`config.mk`:
```
export PLATFORM = ihp-sg13g2
export DESIGN_NAME = entropy_encode_ac_run_adaptive
export DESIGN_NICKNAME = d
export VERILOG_FILES = /design/src/rtl/prores_vlc_pkg.sv /design/src/rtl/adaptive_vlc_codeword.sv /design/src/rtl/entropy_encode_ac_run_adaptive.sv
export SDC_FILE = /design/constraint.sdc
export NUM_CORES = 1
export LEC_CHECK = 0
export BUFFER_PORTS_ARGS = -buffer_cell sg13g2_buf_2
export CELL_PAD_IN_SITES_DETAIL_PLACEMENT = 1
export CELL_PAD_IN_SITES_GLOBAL_PLACEMENT = 2
export CORE_UTILIZATION = 40
export DETAILED_ROUTE_END_ITERATION = 6
export HOLD_SLACK_MARGIN = 0.15
export PLACE_DENSITY_LB_ADDON = 0.1
export SLEW_MARGIN = 20
export SYNTH_ARGS = -nofsm -noshare
export SYNTH_HDL_FRONTEND = slang
export SYNTH_SLANG_ARGS = --single-unit
```
`constraint.sdc`:
```
create_clock -name clk -period 6.37 [get_ports clk]
set_clock_uncertainty 0.15 [all_clocks]
set_input_delay 0.9555 -clock clk [delete_from_list [all_inputs] [get_ports clk]]
set_output_delay 0.9555 -clock clk [all_outputs]
set_load 0.1 [all_outputs]
```
`src/rtl/prores_vlc_pkg.sv`:
```
// prores_vlc_pkg: codebook table and field helpers shared by the ProRes AC run and level encoders.
package prores_vlc_pkg;

    localparam logic [7:0] AC_RUN_CB [16] = '{
        8'h06, 8'h06, 8'h05, 8'h05, 8'h04, 8'h29, 8'h29, 8'h29,
        8'h29, 8'h28, 8'h28, 8'h28, 8'h28, 8'h28, 8'h28, 8'h4C
    };

    function automatic logic [2:0] cb_rice(input logic [7:0] cb);
        return cb[7:5];
    endfunction

    function automatic logic [2:0] cb_exp(input logic [7:0] cb);
        return cb[4:2];
    endfunction

    function automatic logic [1:0] cb_switch(input logic [7:0] cb);
        return cb[1:0];
    endfunction

    function automatic logic [4:0] log2_floor(input logic [31:0] v);
        log2_floor = '0;
        for (int i = 0; i < 32; i++)
            if (v[i]) log2_floor = 5'(i);
    endfunction

endpackage

```
`src/rtl/adaptive_vlc_codeword.sv`:
```
// adaptive_vlc_codeword: two-stage Rice/exp-Golomb codeword builder (S2 registered, S3 assembled
// combinationally so the caller can register it together with its own framing bits).
module adaptive_vlc_codeword
    import prores_vlc_pkg::*;
#(
    parameter int RUN_W  = 12,
    parameter int CODE_W = 32,
    parameter int LEN_W  = 6
) (
    input  logic              clk,
    input  logic              reset_n,
    input  logic              en,
    input  logic [RUN_W-1:0]  n,
    input  logic [7:0]        cb,
    output logic [CODE_W-1:0] code,
    output logic [LEN_W-1:0]  len
);

    localparam int VW      = RUN_W + 2;
    localparam int MAX_LEN = 2 * RUN_W + 4;

    if (MAX_LEN > CODE_W || MAX_LEN >= 2 ** LEN_W || VW > 32) begin : g_width_check
        $error("adaptive_vlc_codeword: worst-case codeword does not fit CODE_W/LEN_W");
    end

    logic [2:0]    r, e;
    logic [1:0]    s;
    logic [VW-1:0] nx, t, v;
    logic          s2_rice;
    logic [2:0]    s2_r, s2_e;
    logic [1:0]    s2_s;
    logic [VW-1:0] s2_nx, s2_v, mask, q;
    logic [4:0]    s2_x;

    always_comb begin
        r  = cb_rice(cb);
        e  = cb_exp(cb);
        s  = cb_switch(cb);
        nx = VW'(n);
        t  = VW'(3'(s) + 3'd1) << r;
        v  = nx - t + (VW'(1) << e);
    end

    always_ff @(posedge clk or negedge reset_n) begin
        if (!reset_n) begin
            s2_rice <= 1'b0;
            s2_r    <= '0;
            s2_e    <= '0;
            s2_s    <= '0;
            s2_nx   <= '0;
            s2_v    <= '0;
            s2_x    <= '0;
        end else if (en) begin
            s2_rice <= nx < t;
            s2_r    <= r;
            s2_e    <= e;
            s2_s    <= s;
            s2_nx   <= nx;
            s2_v    <= v;
            s2_x    <= log2_floor(32'(v));
        end
    end

    // Rice: unary quotient of zeros, stop bit, then r low bits of n.
    always_comb begin
        mask = VW'(1) << s2_r;
        q    = s2_nx >> s2_r;
        code = s2_rice ? CODE_W'(mask | (s2_nx & (mask - VW'(1)))) : CODE_W'(s2_v);
        len  = s2_rice ? LEN_W'(q) + LEN_W'(s2_r) + LEN_W'(1)
                       : LEN_W'(2 * s2_x) - LEN_W'(s2_e) + LEN_W'(s2_s) + LEN_W'(1);
    end

endmodule

```
`src/rtl/entropy_encode_ac_run_adaptive.sv`:
```
// entropy_encode_ac_run_adaptive: AC zero-run encoder; counts zero runs, picks the codebook from the
// previous run and emits one codeword per non-zero coefficient through a 3-stage stallable pipeline.
module entropy_encode_ac_run_adaptive
    import prores_vlc_pkg::*;
#(
    parameter int COEFF_W = 20,
    parameter int RUN_W   = 12,
    parameter int CODE_W  = 32,
    parameter int LEN_W   = 6
) (
    input  logic               clk,
    input  logic               reset_n,
    input  logic               in_valid,
    output logic               in_ready,
    input  logic [COEFF_W-1:0] in_coeff,
    input  logic               in_sos,
    input  logic               in_eos,
    output logic               out_valid,
    input  logic               out_ready,
    output logic [CODE_W-1:0]  out_code,
    output logic [LEN_W-1:0]   out_len,
    output logic               out_last,
    output logic               err_run_ovf
);

    localparam logic [RUN_W-1:0] RUN_MAX   = '1;
    localparam logic [RUN_W-1:0] PREV_INIT = RUN_W'(4);

    logic              en, acc, nz, run_sat;
    logic [RUN_W-1:0]  run, prev_run, run_cur, prev_cur;
    logic [3:0]        cb_idx;
    logic              s1_valid, s1_mark, s1_last, s2_valid, s2_mark, s2_last;
    logic [RUN_W-1:0]  s1_n;
    logic [7:0]        s1_cb;
    logic [CODE_W-1:0] cw_code;
    logic [LEN_W-1:0]  cw_len;

    always_comb begin
        en       = ~out_valid | out_ready;
        in_ready = en;
        acc      = in_valid & en;
        nz       = in_coeff != '0;
        run_cur  = in_sos ? '0 : run;
        prev_cur = in_sos ? PREV_INIT : prev_run;
        run_sat  = run_cur == RUN_MAX;
        cb_idx   = (prev_cur > RUN_W'(15)) ? 4'd15 : prev_cur[3:0];
    end

    always_ff @(posedge clk or negedge reset_n) begin
        if (!reset_n) begin
            run         <= '0;
            prev_run    <= PREV_INIT;
            err_run_ovf <= 1'b0;
            s1_valid    <= 1'b0;
            s1_mark     <= 1'b0;
            s1_last     <= 1'b0;
            s1_n        <= '0;
            s1_cb       <= '0;
            s2_valid    <= 1'b0;
            s2_mark     <= 1'b0;
            s2_last     <= 1'b0;
            out_valid   <= 1'b0;
            out_code    <= '0;
            out_len     <= '0;
            out_last    <= 1'b0;
        end else if (en) begin
            // Trailing zeros only surface as a zero-length marker when they close the slice.
            s1_valid <= acc & (nz | in_eos);
            s1_mark  <= ~nz;
            s1_last  <= in_eos;
            s1_n     <= run_cur;
            s1_cb    <= AC_RUN_CB[cb_idx];
            if (acc) begin
                run      <= nz ? '0 : (run_sat ? run_cur : run_cur + RUN_W'(1));
                prev_run <= nz ? run_cur : prev_cur;
                if (!nz && run_sat) err_run_ovf <= 1'b1;
            end
            s2_valid  <= s1_valid;
            s2_mark   <= s1_mark;
            s2_last   <= s1_last;
            out_valid <= s2_valid;
            out_last  <= s2_valid & s2_last;
            out_code  <= (s2_valid & ~s2_mark) ? cw_code : '0;
            out_len   <= (s2_valid & ~s2_mark) ? cw_len : '0;
        end
    end

    adaptive_vlc_codeword #(
        .RUN_W (RUN_W),
        .CODE_W(CODE_W),
        .LEN_W (LEN_W)
    ) u_codeword (
        .clk    (clk),
        .reset_n(reset_n),
        .en     (en),
        .n      (s1_n),
        .cb     (s1_cb),
        .code   (cw_code),
        .len    (cw_len)
    );

endmodule

```
`ihp-sg13g2_excerpts/config.mk`:
```
# From ihp-sg13g2/config.mk (excerpt)
# A value set with ?= is a default, which the design's own settings replace.
export DONT_USE_CELLS += \
sg13g2_lgcp_1 \
sg13g2_sighold \
sg13g2_slgcp_1 \
sg13g2_dfrbp_2
export MIN_ROUTING_LAYER    ?= Metal2
export MAX_ROUTING_LAYER    ?= Metal5
```
`ihp-sg13g2_excerpts/tech.lef`:
```
# From ihp-sg13g2/lef/sg13g2_tech.lef (excerpt)
LAYER Metal1
  TYPE ROUTING ;
  DIRECTION HORIZONTAL ;
  PITCH 0.42 ;
  WIDTH 0.16 ;
END Metal1
LAYER Metal2
  TYPE ROUTING ;
  DIRECTION VERTICAL ;
  PITCH 0.48 ;
  WIDTH 0.20 ;
END Metal2
LAYER Metal3
  TYPE ROUTING ;
  DIRECTION HORIZONTAL ;
  PITCH 0.42 ;
  WIDTH 0.20 ;
END Metal3
LAYER Metal4
  TYPE ROUTING ;
  DIRECTION VERTICAL ;
  PITCH 0.48 ;
  WIDTH 0.20 ;
END Metal4
LAYER Metal5
  TYPE ROUTING ;
  DIRECTION HORIZONTAL ;
  PITCH 0.42 ;
  WIDTH 0.20 ;
END Metal5
# From ihp-sg13g2/lef/sg13g2_stdcell.lef (excerpt)
SITE CoreSite
  CLASS CORE ;
  SIZE 0.48 BY 3.78 ;
END CoreSite
```
`ihp-sg13g2_excerpts/setRC.tcl`:
```
# From ihp-sg13g2/setRC.tcl (excerpt)
# kohm/um and pF/um, for estimates until the routed wires are extracted.
set_layer_rc -layer Metal2 -resistance 2.53519E-03 -capacitance 1.69121E-04
set_layer_rc -layer Metal3 -resistance 1.54329E-03 -capacitance 1.82832E-04
set_layer_rc -layer Metal4 -resistance 6.31424E-04 -capacitance 1.66454E-04
set_layer_rc -layer Metal5 -resistance 6.84051E-04 -capacitance 8.57431E-05
set_wire_rc -signal -resistance 2.07259E-03 -capacitance 1.73072E-04
set_wire_rc -clock -resistance 2.48603E-03 -capacitance 1.44812E-04
```
`ihp-sg13g2_excerpts/cells.lib`:
```
/* Parts of the Liberty data used for synthesis and timing (excerpt, values as in the source).
   Cells: for some kinds of gate, the type with the most instances after synthesis (run 1). It also
   covers part of the worst setup path after synthesis (run 1). Delay tables are given for some arcs
   of that path. Everything else is left out. */
/* ihp-sg13g2/lib/sg13g2_stdcell_typ_1p20V_25C.lib */
library (sg13g2_stdcell_typ_1p20V_25C) {
  delay_model : table_lookup;
  capacitive_load_unit (1,pf);
  leakage_power_unit : "1pW";
  time_unit : "1ns";
  voltage_unit : "1V";
  input_threshold_pct_fall : 50;
  input_threshold_pct_rise : 50;
  nom_temperature : 25;
  nom_voltage : 1.2;
  output_threshold_pct_fall : 50;
  output_threshold_pct_rise : 50;
  slew_lower_threshold_pct_fall : 20;
  slew_lower_threshold_pct_rise : 20;
  slew_upper_threshold_pct_fall : 80;
  slew_upper_threshold_pct_rise : 80;
  operating_conditions (sg13g2_stdcell_typ_1p20V_25C) {
    process : 1;
    temperature : 25;
    voltage : 1.2;
  }
  lu_table_template (TIMING_DELAY_7x7ds1) {
    variable_1 : input_net_transition;
    variable_2 : total_output_net_capacitance;
  }
  cell (sg13g2_buf_1) {
    area : 7.2576;
    cell_leakage_power : 110.317;
    pin (X) {
      direction : "output";
      function : "A";
      max_capacitance : 0.3;
      timing () {
        related_pin : "A";
        timing_sense : positive_unate;
        timing_type : combinational;
        cell_rise (TIMING_DELAY_7x7ds1) {
          index_1 ("0.0186, 0.0966, 0.174, 0.3294, 0.6408, 1.263, 2.5074");
          index_2 ("0.001, 0.0234, 0.039, 0.0648, 0.108, 0.18, 0.3");
          values ( \
            "0.0497009, 0.115315, 0.158891, 0.230819, 0.350969, 0.551218, 0.884669", \
            "0.0829743, 0.149228, 0.192875, 0.26469, 0.385024, 0.585176, 0.91895", \
            "0.103788, 0.170779, 0.214343, 0.286279, 0.406452, 0.606907, 0.940268", \
            "0.132908, 0.202704, 0.246186, 0.317797, 0.437829, 0.63809, 0.971759", \
            "0.172056, 0.249008, 0.292117, 0.363637, 0.483223, 0.683356, 1.01661", \
            "0.224761, 0.315172, 0.358203, 0.429152, 0.5489, 0.747993, 1.08054", \
            "0.295565, 0.406667, 0.45348, 0.525325, 0.64542, 0.845755, 1.1786" \
          );
        }
      }
    }
    pin (A) {
      direction : "input";
      capacitance : 0.00226339;
    }
  }
  cell (sg13g2_dfrbpq_1) {
    area : 48.9888;
    cell_leakage_power : 510.516;
    pin (Q) {
      direction : "output";
      function : "IQ";
      max_capacitance : 0.3;
    }
    pin (CLK) {
      direction : "input";
      capacitance : 0.00276968;
    }
    pin (D) {
      direction : "input";
      capacitance : 0.00141962;
    }
    pin (RESET_B) {
      direction : "input";
      capacitance : 0.00508666;
    }
    ff (IQ,IQN) {
      clear : "RESET_B'";
      clocked_on : "CLK";
      next_state : "D";
    }
  }
  cell (sg13g2_nand2_1) {
    area : 7.2576;
    cell_leakage_power : 81.2456;
    pin (Y) {
      direction : "output";
      function : "!(A*B)";
      max_capacitance : 0.3;
    }
    pin (A) {
      direction : "input";
      capacitance : 0.00288593;
    }
    pin (B) {
      direction : "input";
      capacitance : 0.00297812;
    }
  }
  cell (sg13g2_nor2b_1) {
    area : 9.072;
    pin (Y) {
      direction : "output";
      function : "!(A+!B_N)";
      max_capacitance : 0.3;
      timing () {
        related_pin : "A";
        timing_sense : negative_unate;
        timing_type : combinational;
        cell_fall (TIMING_DELAY_7x7ds1) {
          index_1 ("0.0186, 0.0966, 0.174, 0.3294, 0.6408, 1.263, 2.5074");
          index_2 ("0.001, 0.0234, 0.039, 0.0648, 0.108, 0.18, 0.3");
          values ( \
            "0.0218649, 0.0737125, 0.108211, 0.165156, 0.260477, 0.419347, 0.684112", \
            "0.0430792, 0.119788, 0.157283, 0.215415, 0.310776, 0.469645, 0.734273", \
            "0.0544813, 0.15415, 0.198173, 0.261727, 0.359744, 0.518857, 0.783385", \
            "0.0687593, 0.205549, 0.262289, 0.339516, 0.449647, 0.615229, 0.880707", \
            "0.0872191, 0.280762, 0.358065, 0.460062, 0.597672, 0.79008, 1.07372", \
            "0.108967, 0.384378, 0.495463, 0.635317, 0.822715, 1.06855, 1.40809", \
            "0.130693, 0.515384, 0.677396, 0.882971, 1.1426, 1.48354, 1.92662" \
          );
        }
      }
    }
    pin (A) {
      direction : "input";
      capacitance : 0.00292348;
    }
    pin (B_N) {
      direction : "input";
      capacitance : 0.00226593;
    }
  }
  cell (sg13g2_o21ai_1) {
    area : 9.072;
    cell_leakage_power : 126.64;
    pin (Y) {
      direction : "output";
      function : "!((A1+A2)*B1)";
      max_capacitance : 0.3;
    }
    pin (A1) {
      direction : "input";
      capacitance : 0.00337155;
    }
    pin (A2) {
      direction : "input";
      capacitance : 0.0033406;
    }
    pin (B1) {
      direction : "input";
      capacitance : 0.00320963;
    }
  }
}
```
### Cells and area after synthesis (run 1), for the excerpt's cell types

Instances and area
* nand2_1: count 106, area of all instances 769.3 um2
* dfrbpq_1: count 105, area of all instances 5143.8 um2
* o21ai_1: count 95, area of all instances 861.8 um2
* buf_1: count 56, area of all instances 406.4 um2
* nor2b_1: count 14, area of all instances 127.0 um2
* other types (37): count 407, area of all instances 4667.0 um2
* total: count 783, area of all instances 11975.4 um2

### Slew, load and delay along the worst setup path after synthesis (run 1)

No wires, ideal clock.

* path type: input -> output
* input arrival: 0.9555 ns

Arc by arc
* nor2b_1: pins A->Y, transitions rise->fall, slew at the input 0.0000 ns, output load 0.0022 pF, arc delay 0.0193 ns
* buf_1: pins A->X, transitions fall->fall, slew at the input 0.0306 ns, output load 0.0198 pF, arc delay 0.1042 ns
* inv_1: pins A->Y, transitions fall->rise, slew at the input 0.0693 ns, output load 0.0248 pF, arc delay 0.1164 ns
* buf_1: pins A->X, transitions rise->rise, slew at the input 0.1122 ns, output load 0.1297 pF, arc delay 0.4498 ns

* arrival time: 1.6452 ns
* required time: 5.2645 ns
* path slack: 3.6193 ns

==> run_results.csv, run 1 <==
group,metric,value,unit
run_status,status,"finished, violations left",
run_status,failed_checks,"fanout limit",
place,io_buffer_count,49,
logic_synthesis,yosys-top-cells-count,"nand2_1 (106), dfrbpq_1 (105), o21ai_1 (95), buf_1 (56), nor2_1 (50)",
sta,hold_violations,0,
routing,wl_metal4,318,microns
clocking,cts_root_buf,"buf_8",
clocking,clkLatencyLatePin,0.30,ns
sta,period_minus_slack,2.734,ns
clocking,cts_buffers,17,
logic_synthesis,yosysMostFrequentCell,"nand2_1",
power,p_leak,991.6,nW
floorplanning,die_h,208.0,microns
power,pwr_density_cell,167.5,nW/um^2
worst_setup_path,cp.arrival,2.77,ns
global_route,antenna_found_initial,0,
routing,routed_wl,24590,microns
final_layout,areaGrowthSynthToFinish,11.27,%
logic_synthesis,synthFlopType,"dfrbpq_1",
global_route,grt_pass1_vias,6046,
routing,drt_iter0_drc,323,
floorplanning,io_pins,68,
clocking,clk_pin_slew,0.03,ns
final_layout,final_nets,905,
floorplanning,rows,45,
routing,viasPerCell,6.406,
routing,firstDrtPassIters,4,
routing,route.metal3.wl,10330,microns
worst_setup_path,cpPeakStageDelay,0.30,ns
sta,drv_slew,0,
clocking,max-clock-path-buffers,2,
global_route,gr-total-overflow,0,
sta,hold_ws,0.1443,ns
logic_synthesis,syn_area_per_cell,15.30,sq um
clocking,cts-htree-levels,4,
place,dp_hpwl,19640,microns
global_route,grt_pass1_wl,39610,microns
worst_setup_path,critPathKind,"register to register",
worst_setup_path,cp_slowest_cell,"nor4_2",
place,place.gp.congestion,0.5871,
clocking,cts_tree,"built",
floorplanning,nWellTaps,0,
worst_setup_path,r2r_start,"s1_cb[6]$_DFFE_PN0P_",
logic_synthesis,synthCells,783,
min_path,worstHoldPathType,"register to register",
logic_synthesis,synth-seq-cells,105,
power,irDropWorstVdd,0.007404,V
logic_synthesis,synth_cell_types,42,
clocking,cts_num_sinks,105,
sta,rsz0062_at_grt,"no",
clocking,cts_resized,0,
logic_synthesis,yosys_warnings,1,
logic_synthesis,synth_top_area_share,0.4295,
final_layout,fillers,2031,
logic_synthesis,synth_area_leaders,"dfrbpq_1 (43%), o21ai_1 (7.2%), nand2_1 (6.4%)",
floorplanning,die_area,43280,sq um
sta,max-slew-margin-rel,0.8136,
worst_setup_path,ff2ff_path_depth,13,
floorplanning,start_util,0.4086,
clocking,cts_post_setup_buffers_inserted,0,
routing,drc_errors,0,
routing,drt-metal2-wl,13940,microns
worst_setup_path,ff2ff_setup_slack,3.64,ns
worst_setup_path,path_cells,"buf_1, nor2_1, a22oi_1, and4_2, a221oi_1, xor2_1, a21oi_2, buf_1, nor4_2, a22oi_1, xor2_1, a21oi_1, a21o_1",
min_path,hold_path_end,"u_codeword.s2_v[2]$_DFFE_PN0P_",
final_layout,diodes,0,
clocking,holdBufCountCts,18,
routing,num_vias,5663,
routing,final_antenna_net_count,0,
min_path,min_from,"u_codeword.s2_v[2]$_DFFE_PN0P_",
sta,tns,0,ns
sta,worst_pin_slew,0.4673,ns
floorplanning,die_w,208.0,microns
worst_setup_path,r2r-end,"u_codeword.s2_x[0]$_DFFE_PN0P_",
sta,fmax,0.3657,GHz
worst_setup_path,cp_max_fo,8,
global_route,track_usage,0.07824,
worst_setup_path,critPathCaptureType,"register",
run,max_cap_violations,0,
sta,setup_viol,0,
logic_synthesis,yosysTopAreaCell,"dfrbpq_1",
logic_synthesis,synth_area,11980,sq um
sta,final.period_utilization,0.4293,
floorplanning,coreArea,29310,sq um
sta,drv_fanout,1,
final_layout,drive_gt1_frac,0.09389,
logic_synthesis,seq_area_frac_synth,0.4295,
min_path,min_path_cells,2,
worst_setup_path,required,6.41,ns
global_route,grt_max_degree,17,
routing,detail_route.wl_per_cell,27.82,microns
worst_setup_path,critPathLaunchType,"register",
==> layout make-up <==
cell class	instances	area, sq um	share of cell area
tie cells	18	130.6	0.009803
repair buffers	140	1268	0.09517
multi-input cells	562	5801	0.4353
clock inverters	7	38.10	0.002859
flip-flops and latches	105	5144	0.3860
inverters	35	196.0	0.01470
clock buffers	17	749.3	0.05623
==> registers in the layout (all words and copies together) (netlist names), 4 cells and up <==
name / count
out_len: 6
prev_run: 12
u_codeword.s2_x: 4
s1_n: 12
s1_cb: 6
u_codeword.s2_nx: 9
u_codeword.s2_v: 14
out_code: 14
run: 12
==> power breakdown <==
part           internal, mW  switching [mW]
clock network         0.379           0.190
registers              1.03          0.0414
logic                 0.215           0.374
==> cell families (layout without fill, tap and decap cells) <==
family	count (synthesis)	in the layout	share of synthesized area
AOI/OAI and AO/OA	195	195	0.1646
xor gates and xnor gates	37	37	0.04485
buffers and inverters	115	199	0.08560
DFF	105	105	0.4295
muxes	29	29	0.05424
other	1	18	0.0006060
and+or+nand+nor	301	301	0.2206
==> per-stage QoR <==
| stage | cells | util | total power [mW] | setup slack (ns) | cell area [sq um] |
|---|---|---|---|---|---|
| 2_1_floorplan | 800 | - | 1.504 | 3.619 | 12100 |
| 3_3_place_gp | 842 | 0.4178 | 1.621 | 3.498 | 12250 |
| 3_5_place_dp | 842 | 0.4178 | 1.632 | 3.425 | 12250 |
| 4_1_cts | 884 | 0.4547 | 2.253 | 3.645 | 13330 |
| 5_1_grt | 884 | 0.4547 | 2.340 | 3.403 | 13330 |
| 6_report | 884 | 0.4547 | 2.233 | 3.636 | 13330 |
==> metal layers <==
metal | part of all wire | track usage | up-vias
Metal5 | 0 | 0 | -
Metal4 | 0.013 | 0.0003074 | 0
Metal1 | - | - | 2978
Metal3 | 0.42 | 0.1180 | 56
Metal2 | 0.57 | 0.2035 | 2629
==> layout by cell type, fill, tap and decap left out, types with 2 or more instances in the layout <==
cell type,instances
nand2_1,106
dfrbpq_1,105
o21ai_1,95
buf_1,73
nor2_1,50
buf_2,49
inv_1,41
a22oi_1,39
a21oi_1,32
xnor2_1,28
nand3_1,27
mux2_1,21
nor3_1,19
and2_1,18
tielo,18
dlygate4sd3_1,18
nor4_1,16
buf_16,16
nor2b_1,14
a21o_1,14
nand2b_1,13
a221oi_1,12
xor2_1,9
or3_1,7
nand4_1,6
mux4_1,6
or4_1,5
nand3b_1,3
or2_1,3
and3_1,3
a21oi_2,3
nor4_2,3
nor2b_2,2
mux2_2,2
==> critical path, delay by kind of cell (launching register included) <==
family / cells / cell delay (ns)
AND/OR/NAND/NOR: 3 / 0.62
XOR/XNOR: 2 / 0.43
AO/OA/AOI/OAI: 6 / 0.79
buffers and inverters: 2 / 0.38
flip-flops: 1 / 0.25
==> worst max path at each step <==
stage,end,slack [ns],start,depth (start not counted)
4_1_cts,u_codeword.s2_x[0]$_DFFE_PN0P_,3.65,s1_cb[6]$_DFFE_PN0P_,13
3_3_place_gp,err_run_ovf$_DFFE_PN0P_,3.50,in_sos,14
2_1_floorplan,in_ready,3.62,out_ready,4
3_5_place_dp,err_run_ovf$_DFFE_PN0P_,3.43,in_sos,14
5_1_grt,u_codeword.s2_x[2]$_DFFE_PN0P_,3.40,s1_cb[6]$_DFFE_PN0P_,13
6_report,u_codeword.s2_x[0]$_DFFE_PN0P_,3.64,s1_cb[6]$_DFFE_PN0P_,13
Power figures use the tool's default switching activity.
==> run 2, diff against run 1 <==
--- a/config.mk
+++ b/config.mk
@@ -8,7 +8,7 @@
 export BUFFER_PORTS_ARGS = -buffer_cell sg13g2_buf_2
 export CELL_PAD_IN_SITES_DETAIL_PLACEMENT = 1
 export CELL_PAD_IN_SITES_GLOBAL_PLACEMENT = 2
-export CORE_UTILIZATION = 40
+export CORE_UTILIZATION = 36
 export DETAILED_ROUTE_END_ITERATION = 6
 export HOLD_SLACK_MARGIN = 0.15
 export PLACE_DENSITY_LB_ADDON = 0.1
==> constraint.sdc (replaced) <==
create_clock -name clk -period 2.46 [get_ports clk]
set_clock_uncertainty 0.15 [all_clocks]
set_input_delay 0.369 -clock clk [delete_from_list [all_inputs] [get_ports clk]]
set_output_delay 0.369 -clock clk [all_outputs]
set_load 0.1 [all_outputs]
==> run_results.csv, run 2 (synthesis results as in run 1) <==
group,metric,value,unit
run_status,status,"finished, violations left",
run_status,failed_checks,"fanout limit",
clocking,cts_num_sinks,105,
sta,drv_slew,0,
place,dp.cells,864,
power,totalPowerFinal,5.837,mW
power,seq_power_share,0.479,
final_layout,fillers,2300,
final_layout,final_area,13600,sq um
run,max_cap_violations,0,
power,combPwrFrac,0.264,
power,p_leak,1153,nW
worst_setup_path,cp.arrival,2.39,ns
sta,fmax,0.4232,GHz
min_path,min_path_cells,2,
final_layout,reg_top3,"out_code: 14 flops, u_codeword.s2_v: 14 flops",
worst_setup_path,critPathKind,"register to register",
place,place.gp.congestion,0.5787,
sta,setup_viol,0,
min_path,min_from,"out_code[1]$_DFFE_PN0P_",
routing,drt-metal2-wl,15210,microns
routing,drt_iter0_drc,237,
final_layout,diodes,0,
sta,worst_pin_slew,0.3877,ns
power,irDropWorstVdd,0.007534,V
routing,detail_route.wl_per_cell,29.02,microns
floorplanning,nWellTaps,0,
global_route,gr-total-overflow,0,
sta,drv_fanout,1,
min_path,hold_path_end,"out_code[1]$_DFFE_PN0P_",
floorplanning,io_pins,68,
final_layout,final_nets,939,
routing,final_antenna_net_count,0,
floorplanning,coreArea,32320,sq um
place,io_buffer_count,49,
clocking,cts_root_buf,"buf_8",
routing,firstDrtPassIters,4,
place,dpl_cell_area,12420,sq um
worst_setup_path,critPathCaptureType,"register",
global_route,grt_pass1_wl,41800,microns
floorplanning,rows,47,
floorplanning,die_area,47260,sq um
power,clkPwrFrac,0.257,
final_layout,mostFrequentLayoutCells,"nand2_1 (106), dfrbpq_1 (101), buf_1 (100)",
place,dp_hpwl,21170,microns
floorplanning,start_util,0.3706,
min_path,worstHoldPathType,"register to register",
final_layout,areaGrowthSynthToFinish,13.59,%
clocking,cts-htree-levels,4,
sta,max-slew-margin-rel,0.8454,
worst_setup_path,r2r-end,"u_codeword.s2_x[2]$_DFFE_PN0P_",
sta,rsz0062_at_grt,"yes",
worst_setup_path,ff2ff_path_depth,13,
clocking,cts_buffers,17,
final_layout,fin_cells,918,
global_route,grt_pass1_vias,6270,
worst_setup_path,cp_max_fo,8,
routing,num_vias,5927,
sta,hold_ws,0.1478,ns
worst_setup_path,r2r_start,"s1_cb[5]$_DFFE_PN0P_",
final_layout,regArea,5151,sq um
worst_setup_path,ff2ff_setup_slack,0.1,ns
clocking,clk_pin_slew,0.03,ns
clocking,clkLatencyLatePin,0.31,ns
final_layout,multiInputGateArea,5830,sq um
power,pwr_density_cell,429.0,nW/um^2
global_route,antenna_found_initial,0,
routing,drc_errors,0,
clocking,max-clock-path-buffers,2,
power,switchingPower,1.626,mW
floorplanning,die_w,217.4,microns
sta,period_minus_slack,2.363,ns
routing,route.metal3.wl,11270,microns
clocking,cts_tree,"built",
floorplanning,die_h,217.4,microns
worst_setup_path,critPathLaunchType,"register",
sta,final.period_utilization,0.9606,
global_route,grt_max_degree,17,
final_layout,drive_gt1_frac,0.1122,
power,p_int,4.210,mW
routing,routed_wl,26640,microns
final_layout,final_common_cell,"nand2_1",
global_route,track_usage,0.07501,
sta,hold_violations,0,
worst_setup_path,required,2.49,ns
power,p_sw_frac,0.2785,
routing,wl_metal4,149,microns
routing,viasPerCell,6.456,
[run 2: per-stage QoR]
stage,setup WS [ns],TNS (ns),utilization
after CTS,0.008718,0,0.4161
after global routing,-0.008192,-0.01082,0.4209
final,0.09692,0,0.4209
after floorplan,0.2485,0,-
after detailed placement,-0.01097,-0.01123,0.3842
after global placement,0.06440,0,0.3842
[run 2: layout make-up]
| type | instances | area share |
|---|---|---|
| inverter | 35 | 0.01440 |
| multi-input combinational | 562 | 0.4285 |
| timing repair buffer | 174 | 0.1110 |
| clock inverter | 7 | 0.002801 |
| clock buffer | 17 | 0.05508 |
| sequential | 105 | 0.3786 |
| tie | 18 | 0.009603 |
[run 2: what timing repair did]
item / in CTS / in global routing
endpoints found under the hold margin: 13 / 0
cloned: 0 / 0
endpoints found under the setup margin: 2 / 5
pin swaps: 4 / 18
setup buffers: 2 / 14
resized for setup: 0 / 14
hold buffers: 14 / 0
[run 2: how the worst max path moves through the flow]
stage	start	endpoint	slack, ns	cells after the start
after floorplan	s1_cb[6]$_DFFE_PN0P_	u_codeword.s2_x[0]$_DFFE_PN0P_	0.25	13
after global placement	s1_cb[5]$_DFFE_PN0P_	u_codeword.s2_x[2]$_DFFE_PN0P_	0.06	12
after detailed placement	s1_cb[1]$_DFFE_PN0P_	u_codeword.s2_x[2]$_DFFE_PN0P_	-0.01	12
after CTS	s1_cb[5]$_DFFE_PN0P_	u_codeword.s2_x[2]$_DFFE_PN0P_	0.009	12
after global routing	s1_cb[5]$_DFFE_PN0P_	u_codeword.s2_x[0]$_DFFE_PN0P_	-0.008	12
final	s1_cb[5]$_DFFE_PN0P_	u_codeword.s2_x[2]$_DFFE_PN0P_	0.1	13
[run 2: power groups by stage]
stage / Combinational, mW / Sequential [mW] / Clock (mW)
2_1_floorplan: 0.845 / 3.05 / 0
3_3_place_gp: 1.41 / 2.82 / 0
3_5_place_dp: 1.43 / 2.83 / 0
4_1_cts: 1.52 / 2.80 / 1.53
5_1_grt: 1.67 / 2.82 / 1.60
6_report: 1.54 / 2.80 / 1.50
[run 2: routing by layer]
layer / global-route usage / part of all wire / up-vias
Metal1: - / - / 3055
Metal2: 0.1956 / 0.57 / 2827
Metal3: 0.1135 / 0.42 / 43
Metal4: 0 / 0.0056 / 2
Metal5: 0 / 0.00023 / -
[run 2: worst max-delay path: stages, from the launching register on]
cell and delay [ns]:
dfrbpq_2 0.22, buf_4 0.11, or4_1 0.24, nand2_1 0.05
a221oi_1 0.08, a21o_1 0.13, mux2_2 0.17, a221oi_1 0.23
nor2b_2 0.12, nor4_2 0.22, xnor2_1 0.17, a22oi_1 0.12
or3_1 0.16, a22oi_1 0.06
==> run 3, diff against run 2 <==
--- a/config.mk
+++ b/config.mk
@@ -8,7 +8,7 @@
 export BUFFER_PORTS_ARGS = -buffer_cell sg13g2_buf_2
 export CELL_PAD_IN_SITES_DETAIL_PLACEMENT = 1
 export CELL_PAD_IN_SITES_GLOBAL_PLACEMENT = 2
-export CORE_UTILIZATION = 36
+export CORE_UTILIZATION = 40
 export DETAILED_ROUTE_END_ITERATION = 6
 export HOLD_SLACK_MARGIN = 0.15
 export PLACE_DENSITY_LB_ADDON = 0.1
==> constraint.sdc (replaced) <==
create_clock -name clk -period 2.49 [get_ports clk]
set_clock_uncertainty 0.15 [all_clocks]
set_input_delay 0.3735 -clock clk [delete_from_list [all_inputs] [get_ports clk]]
set_output_delay 0.3735 -clock clk [all_outputs]
set_load 0.1 [all_outputs]
==> run_results.csv, run 3 (synthesis results as in run 1) <==
group,metric,value,unit
run_status,status,"finished, violations left",
run_status,failed_checks,"fanout limit",
global_route,antenna_found_initial,0,
sta,max-slew-margin-rel,0.8594,
worst_setup_path,cpPeakStageDelay,0.25,ns
routing,highest_layer,"Metal4",
worst_setup_path,critPathCaptureType,"register",
routing,final_antenna_net_count,0,
clocking,cts_buffers,17,
final_layout,mostFrequentLayoutCells,"nand2_1 (106), dfrbpq_1 (104), o21ai_1 (95)",
power,irDropWorstVdd,0.008524,V
routing,num_vias,5754,
clocking,cts_num_sinks,105,
final_layout,reg_top3,"out_code: 14 flops, u_codeword.s2_v: 14 flops",
sta,period_minus_slack,2.429,ns
worst_setup_path,required,2.54,ns
floorplanning,io_pins,68,
power,clkPwrFrac,0.255,
worst_setup_path,critPathKind,"register to register",
routing,drt_iter0_drc,297,
floorplanning,die_area,43280,sq um
final_layout,final_area,13510,sq um
run,max_cap_violations,0,
routing,drt-metal2-wl,14100,microns
clocking,cts_tree,"built",
sta,worst_pin_slew,0.3524,ns
clocking,max-clock-path-buffers,2,
worst_setup_path,cp_max_fo,8,
final_layout,regArea,5146,sq um
global_route,track_usage,0.07926,
place,place.gp.congestion,0.5954,
clocking,clk_pin_slew,0.03,ns
sta,tns,0,ns
worst_setup_path,ff2ff_setup_slack,0.06,ns
floorplanning,die_h,208.0,microns
final_layout,areaGrowthSynthToFinish,12.79,%
power,switchingPower,1.557,mW
sta,fmax,0.4117,GHz
global_route,grt_pass1_vias,6114,
place,io_buffer_count,49,
routing,viasPerCell,6.386,
routing,wl_metal4,570,microns
sta,hold_violations,0,
worst_setup_path,critPathLaunchType,"register",
clocking,cts-htree-levels,4,
sta,setup_viol,0,
worst_setup_path,crit_path_frequent_cell,"a221oi_1",
power,p_int,4.171,mW
sta,final.period_utilization,0.9754,
worst_setup_path,path_cells,"buf_4, nor2_2, mux2_1, a21oi_1, or4_1, mux2_2, a221oi_1, nor2b_2, buf_1, or3_1, a221oi_1, nand3b_1, nand3_1, a21o_1",
power,pwr_density_cell,424.1,nW/um^2
worst_setup_path,cp.arrival,2.48,ns
routing,detail_route.wl_per_cell,27.89,microns
floorplanning,coreArea,29310,sq um
worst_setup_path,crit_buf_inv,2,
place,dp_hpwl,19990,microns
final_layout,drive_gt1_frac,0.1065,
floorplanning,rows,45,
floorplanning,start_util,0.4086,
sta,drv_fanout,1,
global_route,grt_max_degree,17,
global_route,gr-total-overflow,0,
clocking,cts_root_buf,"buf_8",
worst_setup_path,cp_slowest_cell,"dfrbpq_1",
power,seq_power_share,0.480,
sta,rsz0062_at_grt,"no",
final_layout,diodes,0,
worst_setup_path,critPathTopFamily,"simple AND/OR/NAND/NOR gates",
global_route,grt_pass1_wl,40010,microns
place,dpl_cell_area,12330,sq um
final_layout,final_common_cell,"nand2_1",
routing,routed_wl,25130,microns
final_layout,final_nets,922,
final_layout,multiInputGateArea,5828,sq um
floorplanning,nWellTaps,0,
sta,drv_slew,0,
power,p_sw_frac,0.2718,
power,combPwrFrac,0.265,
routing,firstDrtPassIters,4,
routing,drc_errors,0,
power,p_leak,980.8,nW
final_layout,fillers,2044,
routing,route.metal3.wl,10460,microns
min_path,worstHoldPathType,"register to register",
floorplanning,die_w,208.0,microns
clocking,clkLatencyLatePin,0.30,ns
==> run 3: area by class of cell <==
| class | instances | area share |
|---|---|---|
| Clock buffer | 17 | 0.05547 |
| Tie cell | 18 | 0.009671 |
| Inverter | 35 | 0.01451 |
| Sequential cell | 105 | 0.3809 |
| Timing Repair Buffer | 157 | 0.1052 |
| Multi-Input combinational cell | 562 | 0.4314 |
| Clock inverter | 7 | 0.002821 |
==> run 3: final timing paths <==
| check | from | end | cells past startpoint |
|---|---|---|---|
| max | s1_cb[5]$_DFFE_PN0P_ | u_codeword.s2_x[0]$_DFFE_PN0P_ | 14 |
| min | u_codeword.s2_v[9]$_DFFE_PN0P_ | u_codeword.s2_v[9]$_DFFE_PN0P_ | 2 |
| max reg2reg | s1_cb[5]$_DFFE_PN0P_ | u_codeword.s2_x[0]$_DFFE_PN0P_ | 14 |
| min reg2reg | u_codeword.s2_v[9]$_DFFE_PN0P_ | u_codeword.s2_v[9]$_DFFE_PN0P_ | 2 |
| max in group asynchronous | reset_n | u_codeword.s2_v[11]$_DFFE_PN0P_ | 4 |
| min in group asynchronous | reset_n | prev_run[2]$_DFFE_PN1P_ | 1 |
==> run 3: tightest hold or removal path, stage by stage, from the launching register on <==
cell and delay [ns]:
dfrbpq_1 0.18, nand2_1 0.04, o21ai_1 0.04
==> run 3: metal layers <==
metal	vias up	track usage
Metal3	83	0.1189
Metal5	-	0
Metal4	0	0.0002050
Metal1	3017	-
Metal2	2654	0.2070
==> run 3: power groups by stage <==
stage	registers, mW	logic [mW]	clock network, mW
after detailed placement	2.78	1.40	0
after global routing	2.77	1.66	1.57
after CTS	2.75	1.51	1.50
after global placement	2.77	1.38	0
after floorplan	3.01	0.835	0
final	2.75	1.52	1.46
==> run 3: per-stage QoR <==
step | setup WS, ns | instances | utilization | hold slack [ns] | power (mW)
6_report | 0.06113 | 901 | 0.4608 | 0.1404 | 5.729
5_1_grt | 0.0007740 | 901 | 0.4608 | 0.1601 | 6.005
4_1_cts | 0.04584 | 895 | 0.4580 | 0.1515 | 5.761
2_1_floorplan | 0.2785 | 800 | - | 0.1125 | 3.848
3_5_place_dp | 0.02551 | 852 | 0.4206 | 0.1255 | 4.175
3_3_place_gp | 0.1175 | 852 | 0.4206 | 0.1215 | 4.148
==> run 3: timing repair <==
| action | 4_1_cts | 5_1_grt |
|---|---|---|
| endpoints found under the setup margin | 0 | 4 |
| endpoints found under the hold margin | 20 | 0 |
| resized for setup | 0 | 9 |
| hold buffers | 19 | 0 |
| setup buffers | 0 | 6 |
